--- src/rtl/wb_cmd_master_if.sv ---
// Command/response and Wishbone B4 pipelined bus bundle for wb_cmd_master.
interface wb_cmd_master_if #(
    parameter int ADDR_W = 32
);
    logic              cmd_valid_i;
    logic              cmd_ready_o;
    logic              cmd_we_i;
    logic [ADDR_W-1:0] cmd_adr_i;
    logic [31:0]       cmd_dat_i;
    logic [3:0]        cmd_sel_i;
    logic              rsp_valid_o;
    logic [31:0]       rsp_dat_o;
    logic [1:0]        rsp_status_o;
    logic              wb_cyc_o;
    logic              wb_stb_o;
    logic              wb_we_o;
    logic [ADDR_W-1:0] wb_adr_o;
    logic [3:0]        wb_sel_o;
    logic [31:0]       wb_dat_o;
    logic [31:0]       wb_dat_i;
    logic              wb_ack_i;
    logic              wb_err_i;
    logic              wb_rty_i;
    logic              wb_stall_i;

    modport master (
        input  cmd_valid_i, cmd_we_i, cmd_adr_i, cmd_dat_i, cmd_sel_i,
        input  wb_dat_i, wb_ack_i, wb_err_i, wb_rty_i, wb_stall_i,
        output cmd_ready_o, rsp_valid_o, rsp_dat_o, rsp_status_o,
        output wb_cyc_o, wb_stb_o, wb_we_o, wb_adr_o, wb_sel_o, wb_dat_o
    );

    modport slave (
        output cmd_valid_i, cmd_we_i, cmd_adr_i, cmd_dat_i, cmd_sel_i,
        output wb_dat_i, wb_ack_i, wb_err_i, wb_rty_i, wb_stall_i,
        input  cmd_ready_o, rsp_valid_o, rsp_dat_o, rsp_status_o,
        input  wb_cyc_o, wb_stb_o, wb_we_o, wb_adr_o, wb_sel_o, wb_dat_o
    );
endinterface

--- src/rtl/wb_cmd_master.sv ---
// Single-outstanding pipelined Wishbone B4 command master.
// Optional bus timeout enabled by defining WB_CMD_MASTER_TIMEOUT_EN.
module wb_cmd_master #(
    parameter int ADDR_W  = 32,
    parameter int TIMEOUT = 255
) (
    input logic             clk_i,
    input logic             rst_i,
    wb_cmd_master_if.master bus
);
    typedef enum logic [1:0] {IDLE, REQ, WAIT} state_e;

    state_e            state_q, state_d;
    logic              cyc_q, cyc_d;
    logic              stb_q, stb_d;
    logic              we_q, we_d;
    logic [ADDR_W-1:0] adr_q, adr_d;
    logic [31:0]       dat_q, dat_d;
    logic [3:0]        sel_q, sel_d;
    logic              rdy_q, rdy_d;
    logic              rv_q, rv_d;
    logic [31:0]       rdat_q, rdat_d;
    logic [1:0]        st_q, st_d;
    logic              term, done, to_hit, tmo;

    assign term = bus.wb_ack_i | bus.wb_err_i | bus.wb_rty_i;

`ifdef WB_CMD_MASTER_TIMEOUT_EN
    logic [15:0] cnt_q, cnt_d;

    always_comb begin
        cnt_d  = cnt_q;
        to_hit = 1'b0;
        if (cyc_q) begin
            cnt_d  = cnt_q + 16'd1;
            to_hit = (cnt_q == 16'(TIMEOUT - 1));
        end
        if (state_q == IDLE && bus.cmd_valid_i) cnt_d = '0;
    end

    always_ff @(posedge clk_i or posedge rst_i) begin
        if (rst_i) cnt_q <= '0;
        else       cnt_q <= cnt_d;
    end
`else
    // never fires: TIMEOUT is at least 1
    assign to_hit = (TIMEOUT == 0);
`endif

    always_comb begin
        state_d = state_q;
        cyc_d   = cyc_q;
        stb_d   = stb_q;
        we_d    = we_q;
        adr_d   = adr_q;
        dat_d   = dat_q;
        sel_d   = sel_q;
        rdy_d   = rdy_q;
        rv_d    = 1'b0;
        rdat_d  = rdat_q;
        st_d    = st_q;
        done    = 1'b0;
        unique case (state_q)
            IDLE: begin
                if (bus.cmd_valid_i) begin
                    we_d    = bus.cmd_we_i;
                    adr_d   = bus.cmd_adr_i;
                    dat_d   = bus.cmd_dat_i;
                    sel_d   = bus.cmd_sel_i;
                    cyc_d   = 1'b1;
                    stb_d   = 1'b1;
                    rdy_d   = 1'b0;
                    state_d = REQ;
                end
            end
            REQ: begin
                if (!bus.wb_stall_i) begin
                    if (term) begin
                        done = 1'b1;
                    end else begin
                        stb_d   = 1'b0;
                        state_d = WAIT;
                    end
                end
            end
            WAIT: done = term;
            default: state_d = IDLE;
        endcase
        // a real termination on the deadline cycle beats the timeout
        tmo = to_hit & ~done;
        if (done) begin
            if (bus.wb_err_i)      st_d = 2'b01;
            else if (bus.wb_rty_i) st_d = 2'b10;
            else                   st_d = 2'b00;
            if (bus.wb_ack_i && !bus.wb_err_i && !bus.wb_rty_i && !we_q)
                rdat_d = bus.wb_dat_i;
            else
                rdat_d = '0;
        end
        if (tmo) begin
            st_d   = 2'b11;
            rdat_d = '0;
        end
        if (done || tmo) begin
            cyc_d   = 1'b0;
            stb_d   = 1'b0;
            rv_d    = 1'b1;
            rdy_d   = 1'b1;
            state_d = IDLE;
        end
    end

    always_ff @(posedge clk_i or posedge rst_i) begin
        if (rst_i) begin
            state_q <= IDLE;
            cyc_q   <= 1'b0;
            stb_q   <= 1'b0;
            we_q    <= 1'b0;
            adr_q   <= '0;
            dat_q   <= '0;
            sel_q   <= '0;
            rdy_q   <= 1'b1;
            rv_q    <= 1'b0;
            rdat_q  <= '0;
            st_q    <= 2'b00;
        end else begin
            state_q <= state_d;
            cyc_q   <= cyc_d;
            stb_q   <= stb_d;
            we_q    <= we_d;
            adr_q   <= adr_d;
            dat_q   <= dat_d;
            sel_q   <= sel_d;
            rdy_q   <= rdy_d;
            rv_q    <= rv_d;
            rdat_q  <= rdat_d;
            st_q    <= st_d;
        end
    end

    assign bus.cmd_ready_o  = rdy_q;
    assign bus.rsp_valid_o  = rv_q;
    assign bus.rsp_dat_o    = rdat_q;
    assign bus.rsp_status_o = st_q;
    assign bus.wb_cyc_o     = cyc_q;
    assign bus.wb_stb_o     = stb_q;
    assign bus.wb_we_o      = we_q;
    assign bus.wb_adr_o     = adr_q;
    assign bus.wb_sel_o     = sel_q;
    assign bus.wb_dat_o     = dat_q;
endmodule

--- src/flat_wrapper.sv ---
// flat-port wrapper written by rule: the top's interface ports become plain ports
module wb_cmd_master_flat 
#(
    parameter int ADDR_W  = 32,
    parameter int TIMEOUT = 255
)
  (clk_i, rst_i, bus_cmd_valid_i, bus_cmd_we_i, bus_cmd_adr_i, bus_cmd_dat_i, bus_cmd_sel_i, bus_wb_dat_i, bus_wb_ack_i, bus_wb_err_i, bus_wb_rty_i, bus_wb_stall_i, bus_cmd_ready_o, bus_rsp_valid_o, bus_rsp_dat_o, bus_rsp_status_o, bus_wb_cyc_o, bus_wb_stb_o, bus_wb_we_o, bus_wb_adr_o, bus_wb_sel_o, bus_wb_dat_o);
  wb_cmd_master_if #(.ADDR_W(ADDR_W)) bus_i ();
  input logic clk_i;
  input logic rst_i;
  input wire logic [$bits(bus_i.cmd_valid_i)-1:0] bus_cmd_valid_i;
  input wire logic [$bits(bus_i.cmd_we_i)-1:0] bus_cmd_we_i;
  input wire logic [$bits(bus_i.cmd_adr_i)-1:0] bus_cmd_adr_i;
  input wire logic [$bits(bus_i.cmd_dat_i)-1:0] bus_cmd_dat_i;
  input wire logic [$bits(bus_i.cmd_sel_i)-1:0] bus_cmd_sel_i;
  input wire logic [$bits(bus_i.wb_dat_i)-1:0] bus_wb_dat_i;
  input wire logic [$bits(bus_i.wb_ack_i)-1:0] bus_wb_ack_i;
  input wire logic [$bits(bus_i.wb_err_i)-1:0] bus_wb_err_i;
  input wire logic [$bits(bus_i.wb_rty_i)-1:0] bus_wb_rty_i;
  input wire logic [$bits(bus_i.wb_stall_i)-1:0] bus_wb_stall_i;
  output wire logic [$bits(bus_i.cmd_ready_o)-1:0] bus_cmd_ready_o;
  output wire logic [$bits(bus_i.rsp_valid_o)-1:0] bus_rsp_valid_o;
  output wire logic [$bits(bus_i.rsp_dat_o)-1:0] bus_rsp_dat_o;
  output wire logic [$bits(bus_i.rsp_status_o)-1:0] bus_rsp_status_o;
  output wire logic [$bits(bus_i.wb_cyc_o)-1:0] bus_wb_cyc_o;
  output wire logic [$bits(bus_i.wb_stb_o)-1:0] bus_wb_stb_o;
  output wire logic [$bits(bus_i.wb_we_o)-1:0] bus_wb_we_o;
  output wire logic [$bits(bus_i.wb_adr_o)-1:0] bus_wb_adr_o;
  output wire logic [$bits(bus_i.wb_sel_o)-1:0] bus_wb_sel_o;
  output wire logic [$bits(bus_i.wb_dat_o)-1:0] bus_wb_dat_o;
  assign bus_i.cmd_valid_i = bus_cmd_valid_i;
  assign bus_i.cmd_we_i = bus_cmd_we_i;
  assign bus_i.cmd_adr_i = bus_cmd_adr_i;
  assign bus_i.cmd_dat_i = bus_cmd_dat_i;
  assign bus_i.cmd_sel_i = bus_cmd_sel_i;
  assign bus_i.wb_dat_i = bus_wb_dat_i;
  assign bus_i.wb_ack_i = bus_wb_ack_i;
  assign bus_i.wb_err_i = bus_wb_err_i;
  assign bus_i.wb_rty_i = bus_wb_rty_i;
  assign bus_i.wb_stall_i = bus_wb_stall_i;
  assign bus_cmd_ready_o = bus_i.cmd_ready_o;
  assign bus_rsp_valid_o = bus_i.rsp_valid_o;
  assign bus_rsp_dat_o = bus_i.rsp_dat_o;
  assign bus_rsp_status_o = bus_i.rsp_status_o;
  assign bus_wb_cyc_o = bus_i.wb_cyc_o;
  assign bus_wb_stb_o = bus_i.wb_stb_o;
  assign bus_wb_we_o = bus_i.wb_we_o;
  assign bus_wb_adr_o = bus_i.wb_adr_o;
  assign bus_wb_sel_o = bus_i.wb_sel_o;
  assign bus_wb_dat_o = bus_i.wb_dat_o;
  wb_cmd_master #(.ADDR_W(ADDR_W), .TIMEOUT(TIMEOUT)) u_core (.clk_i(clk_i), .rst_i(rst_i), .bus(bus_i));
endmodule
--- config.mk ---
export PLATFORM = asap7
export DESIGN_NAME = wb_cmd_master_flat
export DESIGN_NICKNAME = d
export VERILOG_FILES = /design/src/rtl/wb_cmd_master_if.sv /design/src/rtl/wb_cmd_master.sv /design/src/flat_wrapper.sv
export SDC_FILE = /design/constraint.sdc
export NUM_CORES = 1
export LEC_CHECK = 0
export BUFFER_PORTS_ARGS = -buffer_cell BUFx2_ASAP7_75t_R
export CAP_MARGIN = 20
export CORE_ASPECT_RATIO = 1.5
export CORE_MARGIN = 1
export CORE_UTILIZATION = 40
export CORNER = TC
export CTS_CLUSTER_SIZE = 10
export DETAILED_ROUTE_END_ITERATION = 8
export GPL_TIMING_DRIVEN = 0
export PLACE_DENSITY = 0.71
export SYNTH_ARGS = -nofsm -noshare
export SYNTH_HDL_FRONTEND = slang
export SYNTH_SLANG_ARGS = --single-unit
--- constraint.sdc ---
# times in ps, capacitances in fF
create_clock -name clk_i -period 440 [get_ports clk_i]
set_input_delay 44 -clock clk_i [delete_from_list [all_inputs] [get_ports clk_i]]
set_output_delay 44 -clock clk_i [all_outputs]
set_load 1 [all_outputs]
==> results.txt, run 1 <==
Global-route wire length before repair -> 2836 um
Final Wtd Congestion -> 0.5655
RSZ-0062 raised after global routing -> false
CTS Root Cell -> BUFx4
PortBufs -> 214
Pwr per Cell Area -> 7658 nW/um2
Die width -> 12.63 um
CTS tree -> built
CP required -> 488 ps
Post-route minimum period -> 258.3 ps
Vias -> 5874
Die footprint -> 226.7 um2
Worst vdd ir -> 2.589 mV
Detail Route Antenna Nets -> 0
Vias per cell -> 5.845
Syn Inst Count -> 446
Filler instances -> 862
Int Pwr -> 533.6 uW
Clock Skews -> 5.027 ps
Max Cap Viol -> 0
Min-delay worst type -> primary input to async pin
Mean Syn Cell Area -> 0.1521 um2
Top FF cell, synth -> DFFASRHQNx1
Ports -> 215
Post-DP HPWL -> 1342 um
Non-filler cells, final -> 1005
Clock power share -> 21.1%
Post-Syn Area -> 67.83 um2
DRC viols -> 0
Synth cell count leaders -> INVx1, DFFASRHQNx1, AO21x1, OA21x2, AO32x1
Layout cell share with drive strength beyond 1 -> 50.06%
Worst-path fanout max -> 10
Multi-input gate area -> 18.85 um2
Final Hold Fails -> 0
Largest area contributor in the netlist -> DFFASRHQNx1
Top-area cell type share of the netlist area -> 60.92%
Status -> finished clean
Initial Utilization -> 40.92%
Global route overflow -> 0
Die Y -> 17.95 um
Relative slew slack -> 65.96%
Library cells used by synthesis -> 21
Synth Warn # -> 1
Worst Setup Start Kind -> flop
Clk sink count -> 109
Synth area leaders -> DFFASRHQNx1, OA21x2, AO21x1
Worst endpoint data arrival time -> 307 ps
Post-DR wirelength/cell -> 1.747 um
Final Slew Violations -> 0
Core ar. -> 165.7 um2
Least-Margin Pin Slew -> 108.9 ps
Setup_tns -> 0 ps
Nets -> 992
Sequential share of power -> 42.0%
P_sw -> 248.9 uW
Register bit count reported by yosys -> 109
Final setup fails -> 0
Area growth, synth to finish -> 50.67%
Sequential cell area fraction in the yosys report -> 60.92%
Post-CTS Setup Repair Bufs -> 0
Fmax -> 3872 MHz
Inst Count DP -> 886
Switching part of the total -> 31.80%
First drt pass iteration count -> 4
Pin count of the biggest net entering global routing -> 43
Gate power share -> 37.0%
WS Path Type -> flop to flop
Nature of the critical path endpoint -> flop
Initial DRC Count -> 106
Reg clk slew, reported paths -> 33 ps
Num rows -> 58
Final period util -> 58.69%
Leak pwr -> 0.07102 uW
Setup slack, reg-to-reg -> 182 ps
Worst reg2reg path depth -> 5
Vias in the first global route -> 5884
Num CTS Buffers -> 9
Worst-skew pair later-pin latency -> 66 ps
Async SR Flop Fraction -> 100.0%
Register Area -> 41.32 um2
Drt total wl -> 1756 um
H-tree depth -> 3
Longest Clk Path Bufs -> 2
Most common cell in the netlist -> INVx1
Antenna cells -> 0
Total track usage -> 9.409%
-- path summary, 6_finish.rpt --
path                                        startpoint                       to
worst max-delay path                 u_core.state_q[0]   u_core.bus.cmd_ready_o
worst min-delay path                             rst_i  u_core.bus.wb_adr_o[29]
worst max register to register       u_core.state_q[0]   u_core.bus.cmd_ready_o
worst min register to register  u_core.bus.cmd_ready_o   u_core.bus.cmd_ready_o
max in group asynchronous                        rst_i   u_core.bus.cmd_ready_o
min in group clk_i                    bus_cmd_adr_i[2]   u_core.bus.wb_adr_o[2]
-- cells in the final DEF, fill, tap and decap left out --
cell type     synthesis  layout
BUFx6f                4       4
DFFASRHQNx1         109     109
INVx3                 0       1
OA21x2               70      70
TIEHIx1               1     109
AND2x2                4       4
CKINVDCx6p67          0       1
INVx1               114     113
AO21x1               70      70
OA211x2               1       1
BUFx24                0       2
AO21x2                1       1
OA22x2                1       1
BUFx2                26     344
OR3x1                 2       2
BUFx3                 1       1
BUFx10                0       1
NAND2x1               3       3
AND3x1                1       1
AO32x1               33      33
BUFx8                 0       1
CKINVDCx5p33          0       1
OAI21x1               1       1
AND4x1                1       1
AO22x1                1       1
AOI22x1               1       1
INVx5                 0       2
INVx2                 1       1
BUFx4                 0       9
-- through the flow --
step | total power (uW) | util (%) | setup slack, ps | hold slack [ps] | area [um2]
finish | 782.6 | 61.66 | 181.7 | 7.587 | 102.2
global route | 810.5 | 61.66 | 168.5 | 3.483 | 102.2
CTS | 785.9 | 61.66 | 180.6 | 7.841 | 102.2
detailed placement | 610.2 | 55.77 | 181.2 | 57.37 | 92.44
global placement | 604.0 | 55.23 | 107.3 | 56.52 | 91.55
floorplan | 509.6 | - | 187.5 | 54.08 | 72.56
-- layout make-up --
| type | count | share of cell area (%) |
|---|---|---|
| Inverter | 115 | 4.965 |
| Clock inverter | 4 | 0.8560 |
| Timing Repair Buffer | 319 | 23.47 |
| Sequential cell | 109 | 40.43 |
| Tie cell | 109 | 4.665 |
| Buffer | 31 | 2.511 |
| Tap cell | 116 | 3.310 |
| Multi-Input combinational cell | 190 | 18.45 |
| Clock buffer | 12 | 1.341 |
-- critical path, stage by stage, from the launching register on --
cell and delay (ps):
DFFASRHQNx1 77, AND2x2 44, NAND2x1 40, BUFx2 44, INVx1 19, OAI21x1 14
-- per-layer routing --
metal	up-vias	routed length, um	track usage [%]
M1	2215	-	-
M2	3106	583	19.07
M3	441	875	19.60
M4	110	205	4.213
M5	2	92	3.269
M6	0	0	0
M7	-	0	0
-- power groups by stage --
stage	clock network, uW	registers (uW)	logic (uW)
2_1_floorplan	0	335	175
3_3_place_gp	0	337	267
3_5_place_dp	0	337	273
4_1_cts	167	329	290
5_1_grt	175	331	304
6_report	165	329	289
-- flip-flops by register name, summed over array words and instances (netlist names) --
register,count
u_core.state_q,2
u_core.bus.wb_cyc_o,1
u_core.bus.wb_sel_o,4
u_core.bus.wb_dat_o,32
u_core.bus.rsp_valid_o,1
u_core.bus.rsp_dat_o,32
u_core.bus.cmd_ready_o,1
u_core.bus.wb_adr_o,32
u_core.bus.wb_stb_o,1
u_core.bus.wb_we_o,1
u_core.bus.rsp_status_o,2
-- kinds of logic (layout without fill, tap and decap cells) --
kind of cell,count (synthesis),in the layout,synth area share [%]
and+or+nand+nor,11,11,1.440
AOI/OAI and AO/OA,179,179,26.35
buffers and inverters,146,481,11.22
DFF,109,109,60.92
other,1,109,0.06449
-- timing repair --
action / 4_1_cts / 5_1_grt
hold buffers: 103 / 0
gates resized for setup: 0 / 0
endpoints found under the hold margin: 131 / 0
No activity file was read; power rests on OpenSTA's default activity.
==> run 2: changes to the inputs <==
--- a/config.mk
+++ b/config.mk
@@ -5,6 +5,7 @@
 export SDC_FILE = /design/constraint.sdc
 export NUM_CORES = 1
 export LEC_CHECK = 0
+export ABC_AREA = 1
 export BUFFER_PORTS_ARGS = -buffer_cell BUFx2_ASAP7_75t_R
 export CAP_MARGIN = 20
 export CORE_ASPECT_RATIO = 1.5
@@ -14,7 +15,7 @@
 export CTS_CLUSTER_SIZE = 10
 export DETAILED_ROUTE_END_ITERATION = 8
 export GPL_TIMING_DRIVEN = 0
-export PLACE_DENSITY = 0.71
+export PLACE_DENSITY = 0.7
 export SYNTH_ARGS = -nofsm -noshare
 export SYNTH_HDL_FRONTEND = slang
 export SYNTH_SLANG_ARGS = --single-unit
==> constraint.sdc (replaced) <==
# times in ps, capacitances in fF
create_clock -name clk_i -period 225 [get_ports clk_i]
set_input_delay 22.5 -clock clk_i [delete_from_list [all_inputs] [get_ports clk_i]]
set_output_delay 22.5 -clock clk_i [all_outputs]
set_load 1 [all_outputs]
==> run 2 against run 1 <==
Compared with the run above:
- the flow now finishes with violations (setup timing)
- fmax grew 4.1%
- synthesized cell count rose by 13%
- setup slack got worse by 200 ps
- flip-flop and latch count did not move
- first-iteration DRC count up 2.8%
- clock skew increased by 0.66 ps
- critical endpoint is now u_core.bus.wb_adr_o[8]
==> results.txt, run 2 <==
Worst endpoint data arrival time -> 299 ps (was 307 ps)
DP Worst Slack -> -35.58 ps (was 181.2 ps)
Top FF cell, synth -> DFFASRHQNx1 (unchanged)
WS Path Type -> flop to flop (unchanged)
Sequential cell area fraction in the yosys report -> 57.36% (was 60.92%)
Detail Route Antenna Nets -> 0 (unchanged)
Post-route minimum period -> 248.1 ps (was 258.3 ps)
Relative slew slack -> 66.92% (was 65.96%)
Largest family of logic cells by synthesized area -> simple AND/OR/NAND/NOR gates (was compound AO/OA/AOI/OAI gates)
CP required -> 276 ps (was 488 ps)
Longest Clk Path Bufs -> 2 (unchanged)
DRC viols -> 0 (unchanged)
Initial DRC Count -> 109 (was 106)
Filler instances -> 828 (was 862)
Simple-Gate Fraction of Synth Area -> 17.34% (was 1.440%)
Library cells used by synthesis -> 16 (was 21)
Nature of the critical path endpoint -> flop (unchanged)
Antenna cells -> 0 (unchanged)
Top-area cell type share of the netlist area -> 57.36% (was 60.92%)
Least-Margin Pin Slew -> 105.8 ps (was 108.9 ps)
First drt pass iteration count -> 4 (unchanged)
Num CTS Buffers -> 9 (unchanged)
Leak pwr -> 0.09363 uW (was 0.07102 uW)
R2r startpoint -> u_core.state_q[1] (was u_core.state_q[0])
Core ar. -> 176.7 um2 (was 165.7 um2)
Final Wtd Congestion -> 0.5254 (was 0.5655)
Worst Setup SP -> u_core.state_q[1] (was u_core.state_q[0])
Post-synthesis adder-cell area fraction -> 0% (unchanged)
Initial Utilization -> 40.77% (was 40.92%)
Worst vdd ir -> 7.770 mV (was 2.589 mV)
Vias in the first global route -> 6312 (was 5884)
Synth Warn # -> 1 (unchanged)
Worst Setup Start Kind -> flop (unchanged)
Min-delay worst type -> primary input to flop (was primary input to async pin)
CTS Root Cell -> BUFx4 (unchanged)
Setup slack, reg-to-reg -> -23 ps (was 182 ps)
Area growth, synth to finish -> 72.27% (was 50.67%)
Failing checks -> setup timing
Most common cell in the netlist -> INVx1 (unchanged)
Die width -> 12.96 um (was 12.63 um)
Num rows -> 60 (was 58)
Commonest non-fill, non-tap cell in the layout -> BUFx2 (unchanged)
Final setup fails -> 108 (was 0)
Clk sink count -> 109 (unchanged)
Vias per cell -> 5.334 (was 5.845)
Mean Syn Cell Area -> 0.1427 um2 (was 0.1521 um2)
Worst-path fanout max -> 10 (unchanged)
Final Hold Fails -> 0 (unchanged)
CTS tree -> built (unchanged)
Die footprint -> 238.9 um2 (was 226.7 um2)
PortBufs -> 214 (unchanged)
Synth area leaders -> DFFASRHQNx1, NOR2x1, AO21x1 (was DFFASRHQNx1, OA21x2, AO21x1)
Global route overflow -> 0 (unchanged)
Most frequent cells in the layout -> BUFx2, INVx1, DFFASRHQNx1, TIEHIx1 (unchanged)
Pin count of the biggest net entering global routing -> 46 (was 43)
Synth cell count leaders -> INVx1, DFFASRHQNx1, NOR2x1 (was INVx1, DFFASRHQNx1, AO21x1, OA21x2, AO32x1)
RSZ-0062 raised after global routing -> true (was false)
Register bit count reported by yosys -> 109 (unchanged)
Die Y -> 18.44 um (was 17.95 um)
Worst-skew pair later-pin latency -> 68 ps (was 66 ps)
Setup_tns -> -1671 ps (was 0 ps)
Compound-cell area share of the yosys netlist -> 15.34% (was 26.35%)
Post-DP HPWL -> 1294 um (was 1342 um)
XOR/XNOR Fraction of Synth Area -> 0% (unchanged)
Post-DR wirelength/cell -> 1.626 um (was 1.747 um)
Max Cap Viol -> 0 (unchanged)
Reg clk slew, reported paths -> 33 ps (about the same)
Ports -> 215 (unchanged)
Clock Skews -> 5.682 ps (was 5.027 ps)
Layout cell share with drive strength beyond 1 -> 51.15% (was 50.06%)
Worst Min Path Start -> bus_cmd_adr_i[28]
Non-filler cells, final -> 1254 (was 1005)
Pwr per Cell Area -> 13210 nW/um2 (was 7658 nW/um2)
Inst Count DP -> 949 (was 886)
Register Area -> 41.32 um2 (unchanged)
Drt total wl -> 2039 um (was 1756 um)
Final period util -> 110.3% (was 58.69%)
H-tree depth -> 3 (unchanged)
Nets -> 1237 (was 992)
Worst Hold Margin -> 2.704 ps (was 7.587 ps)
Total track usage -> 9.692% (was 9.409%)
Largest area contributor in the netlist -> DFFASRHQNx1 (unchanged)
Final Slew Violations -> 0 (unchanged)
Global-route wire length before repair -> 2975 um (was 2836 um)
Status -> finished, violations left (was finished clean)
Syn Inst Count -> 505 (was 446)
Setup WS post-layout -> -23.11 ps (was 181.7 ps)
Multi-input gate area -> 25.00 um2 (was 18.85 um2)
Vias -> 6689 (was 5874)
Post-Syn Area -> 72.04 um2 (was 67.83 um2)
Fmax -> 4030 MHz (was 3872 MHz)
Async SR Flop Fraction -> 100.0% (unchanged)
[run 2: cell types whose count changed in the layout (fill, tap and decap cells not counted), sizes merged, moves of 2 or more]
cell / delta
OR3: -2
AO32: -33
NOR2: +72
INV: +2
BUF: +179
NAND2: +65
OAI22: +2
OA21: -68
AND2: -4
OAI21: +35
[run 2: what timing repair did]
action | CTS | global route
hold buffers | 197 | 68
setup buffers | 13 | 6
pin swaps | 6 | 7
gates cloned | 6 | 1
resized for setup | 67 | 11
endpoints found under the hold margin | 129 | 58
setup endpoints to repair | 107 | 107
[run 2: cell type report]
class	count	area share [%]
Tap cell	120	2.820
Clock buffer	10	0.9046
Timing Repair Buffer	506	31.36
Multi-Input combinational cell	254	20.15
Buffer	25	2.655
Inverter	115	4.147
Sequential cell	109	33.29
Clock inverter	6	0.8341
Tie cell	109	3.842
[run 2: worst max-delay path, stage by stage (launching register included)]
cell	delay (ps)
DFFASRHQNx1	68
BUFx3	28
NAND2x1	23
NOR2x2	22
BUFx6f	23
BUFx4f	27
NOR2x1	15
AO21x1	21
[run 2: worst paths after layout]
check,end,cells after the start
min in group asynchronous,u_core.bus.wb_dat_o[16],5
worst max register to register,u_core.bus.wb_adr_o[8],7
worst min register to register,u_core.bus.rsp_status_o[1],1
max in group asynchronous,u_core.bus.rsp_dat_o[20],6
worst max-delay path,u_core.bus.wb_adr_o[8],7
worst min-delay path,u_core.bus.wb_adr_o[28],4
[run 2: cells by family after synthesis]
| logic type | count (synthesis) |
|---|---|
| AOI/OAI and AO/OA | 112 |
| buffers and inverters | 141 |
| DFF | 109 |
| other | 1 |
| and+or+nand+nor | 142 |
[run 2: metrics by stage]
stage               total power (uW)  utilization [%]  cell area (um2)
floorplan                      984.3                -            77.24
global placement                1179            54.52            96.34
detailed placement              1186            55.02            97.23
CTS                             1604            66.89            118.2
global route                    1695            70.23            124.1
finish                          1639            70.23            124.1
[run 2: layer usage]
| metal | routed length, um | vias to the layer above | GRT usage [%] | share of wire (%) |
|---|---|---|---|---|
| M1 | - | 2632 | - | - |
| M2 | 612 | 3484 | 18.60 | 30 |
| M3 | 1107 | 431 | 20.82 | 54 |
| M4 | 181 | 142 | 2.916 | 8.9 |
| M5 | 137 | 0 | 5.059 | 6.7 |
| M6 | 0 | 0 | 0 | 0 |
| M7 | 0 | - | 0 | 0 |
[run 2: power breakdown]
part	switching [uW]	internal, uW	total, uW
sequential	78.0	585	663
clock	209	109	318
combinational	305	353	659
==> run 3: changes to the inputs <==
--- a/config.mk
+++ b/config.mk
@@ -15,7 +15,8 @@
 export CTS_CLUSTER_SIZE = 10
 export DETAILED_ROUTE_END_ITERATION = 8
 export GPL_TIMING_DRIVEN = 0
-export PLACE_DENSITY = 0.7
+export PLACE_DENSITY_LB_ADDON = 0.05
+export SLEW_MARGIN = 20
 export SYNTH_ARGS = -nofsm -noshare
 export SYNTH_HDL_FRONTEND = slang
 export SYNTH_SLANG_ARGS = --single-unit
==> run 3 against run 2 <==
Compared with the run above:
- the run still ends with setup timing unresolved
- global-route usage down 0.24 points
- via count down 3.3%
- cell area down 0.74%
- total power down 0.40%
- largest power group is now combinational cells
- worst hold slack worse by 2.0 ps
- flip-flop and latch count unchanged
- critical endpoint is now u_core.bus.wb_dat_o[15]
- utilization down 0.52 points
- die area unchanged
- highest routed layer unchanged
- fmax up 2.2%
- combinational power up 3%
- sequential share of layout area up 0.25 points
- first-iteration DRC count down 6.4%
==> results.txt, run 3 (synthesis gave the netlist of run 2 again) <==
Status -> finished, violations left (unchanged)
Failing checks -> setup timing (unchanged)
Vias per cell -> 5.352 (was 5.334)
Final Slew Violations -> 0 (unchanged)
CTS tree -> built (unchanged)
Pwr per Cell Area -> 13250 nW/um2 (was 13210 nW/um2)
Final Hold Fails -> 0 (unchanged)
Vias -> 6470 (was 6689)
Post-route minimum period -> 242.8 ps (was 248.1 ps)
Pin count of the biggest net entering global routing -> 41 (was 46)
Worst Setup SP -> u_core.state_q[1] (unchanged)
Drt total wl -> 1880 um (was 2039 um)
Nature of the critical path endpoint -> flop (unchanged)
Nets -> 1193 (was 1237)
Non-filler cells, final -> 1209 (was 1254)
CTS Root Cell -> BUFx4 (unchanged)
GR Util M4 -> 4.349% (was 2.916%)
H-tree depth -> 3 (unchanged)
Commonest non-fill, non-tap cell in the layout -> BUFx2 (unchanged)
Layer with the highest usage -> M3 (unchanged)
Longest Clk Path Bufs -> 2 (unchanged)
Die footprint -> 238.9 um2 (unchanged)
Max Cap Viol -> 0 (unchanged)
Global-route wire length before repair -> 2963 um (was 2975 um)
Core ar. -> 176.7 um2 (unchanged)
Worst vdd ir -> 6.870 mV (was 7.770 mV)
Post-DP Area -> 97.13 um2 (was 97.23 um2)
Filler instances -> 928 (was 828)
Clock Skews -> 4.114 ps (was 5.682 ps)
Post-DP HPWL -> 1325 um (was 1294 um)
Vias in the first global route -> 6554 (was 6312)
Worst-path fanout max -> 10 (unchanged)
Total power -> 1632 uW (was 1639 uW)
Least-Margin Pin Slew -> 93.67 ps (was 105.8 ps)
Num rows -> 60 (unchanged)
DP Worst Slack -> -28.10 ps (was -35.58 ps)
Global route overflow -> 0 (unchanged)
Layout cell share with drive strength beyond 1 -> 50.60% (was 51.15%)
Die width -> 12.96 um (unchanged)
Area growth, synth to finish -> 71.00% (was 72.27%)
Most frequent cells in the layout -> BUFx2, INVx1, DFFASRHQNx1, TIEHIx1, AO21x1 (was BUFx2, INVx1, DFFASRHQNx1, TIEHIx1)
GRT M2 Usage -> 17.56% (was 18.60%)
R2r startpoint -> u_core.state_q[1] (unchanged)
Setup WS post-layout -> -17.85 ps (was -23.11 ps)
Final Wtd Congestion -> 0.5560 (was 0.5254)
Total track usage -> 9.448% (was 9.692%)
M3 Usage GRT -> 20.34% (was 20.82%)
Min-delay worst type -> primary input to async pin (was primary input to flop)
Worst Setup Start Kind -> flop (unchanged)
PortBufs -> 214 (unchanged)
Initial Utilization -> 40.77% (unchanged)
Antenna cells -> 0 (unchanged)
Detail Route Antenna Nets -> 0 (unchanged)
Fmax -> 4118 MHz (was 4030 MHz)
Worst endpoint data arrival time -> 295 ps (was 299 ps)
Initial DRC Count -> 102 (was 109)
Final period util -> 107.9% (was 110.3%)
Die Y -> 18.44 um (unchanged)
Relative slew slack -> 70.73% (was 66.92%)
RSZ-0062 raised after global routing -> true (unchanged)
Final setup fails -> 104 (was 108)
R2R Path End -> u_core.bus.wb_dat_o[15] (was u_core.bus.wb_adr_o[8])
CP required -> 277 ps (was 276 ps)
WS Path Type -> flop to flop (unchanged)
First drt pass iteration count -> 4 (unchanged)
Setup slack, reg-to-reg -> -18 ps (was -23 ps)
Inst Count DP -> 949 (unchanged)
Finished Cell Area -> 123.2 um2 (was 124.1 um2)
Post-DR wirelength/cell -> 1.555 um (was 1.626 um)
Worst-skew pair later-pin latency -> 65 ps (was 68 ps)
Num CTS Buffers -> 9 (unchanged)
DRC viols -> 0 (unchanged)
Reg clk slew, reported paths -> 36 ps (was 33 ps)
Leak pwr -> 0.09470 uW (was 0.09363 uW)
Worst reg2reg path depth -> 6 (was 7)
Clk sink count -> 109 (unchanged)
Critical Path Sink -> u_core.bus.wb_dat_o[15] (was u_core.bus.wb_adr_o[8])
Ports -> 215 (unchanged)
==> run 3: cell types whose count changed in the layout (fill, tap and decap cells not counted), sizes merged <==
cell and change:
CKINVDC -2, BUF -43
==> run 3: timing repair <==
item	4_1_cts	5_1_grt
pin swaps	5	3
endpoints found under the hold margin	144	13
setup endpoints to repair	107	106
setup buffers	13	3
gates resized for setup	61	63
hold buffers	198	21
gates cloned	6	6
==> run 3: worst min-delay path by stage <==
stage	startpoint	endpoint	slack, ps	cells after the start
floorplan	bus_wb_err_i	u_core.bus.rsp_status_o[1]	18	1
global placement	bus_wb_err_i	u_core.bus.rsp_status_o[1]	40	2
detailed placement	bus_wb_err_i	u_core.bus.rsp_status_o[1]	41	2
CTS	bus_wb_rty_i	u_core.bus.rsp_status_o[1]	-30	3
global route	bus_cmd_adr_i[21]	u_core.bus.wb_adr_o[21]	-2	4
finish	rst_i	u_core.bus.rsp_dat_o[0]	0.7	4
==> run 3: metal layers <==
layer / share of wire (%) / wire length, um
M7: 0 / 0
M6: 0 / 0
M5: 6.2 / 117
M4: 10 / 188
M3: 53 / 1003
M2: 30 / 570
==> run 3: critical path, stage by stage, from the launching register on <==
cell and delay, ps:
DFFASRHQNx1 80, NAND2x1 33, NOR2x2 27, BUFx6f 29
BUFx12f 24, NOR2x1 11, AO21x1 17
==> run 3: report_power, final <==
part,switching (uW),internal (uW)
Combinational,303,374
Clock,193,93.1
Sequential,84.0,585
Total,580,1050
==> run 3: area by class of cell <==
cell class / instances / area, um2 / share of cell area [%]
Tie cell: 109 / 4.768 / 3.870
Clock buffer: 11 / 1.064 / 0.8640
Buffer: 25 / 4.709 / 3.823
Sequential cell: 109 / 41.32 / 33.54
Clock inverter: 4 / 0.4228 / 0.3432
Inverter: 115 / 5.161 / 4.190
Multi-Input combinational cell: 254 / 26.01 / 21.11
Tap cell: 120 / 3.499 / 2.841
Timing Repair Buffer: 462 / 36.23 / 29.41
==> run 3: per-stage QoR <==
stage          hold WS, ps  setup TNS [ps]  utilization [%]
5_1_grt             -1.748           -1981            69.71
2_1_floorplan        18.43          -379.6                -
3_5_place_dp         41.12           -2318            54.97
6_report            0.7099           -1185            69.71
3_3_place_gp         40.35           -2327            54.52
4_1_cts             -30.17          -688.9            66.52
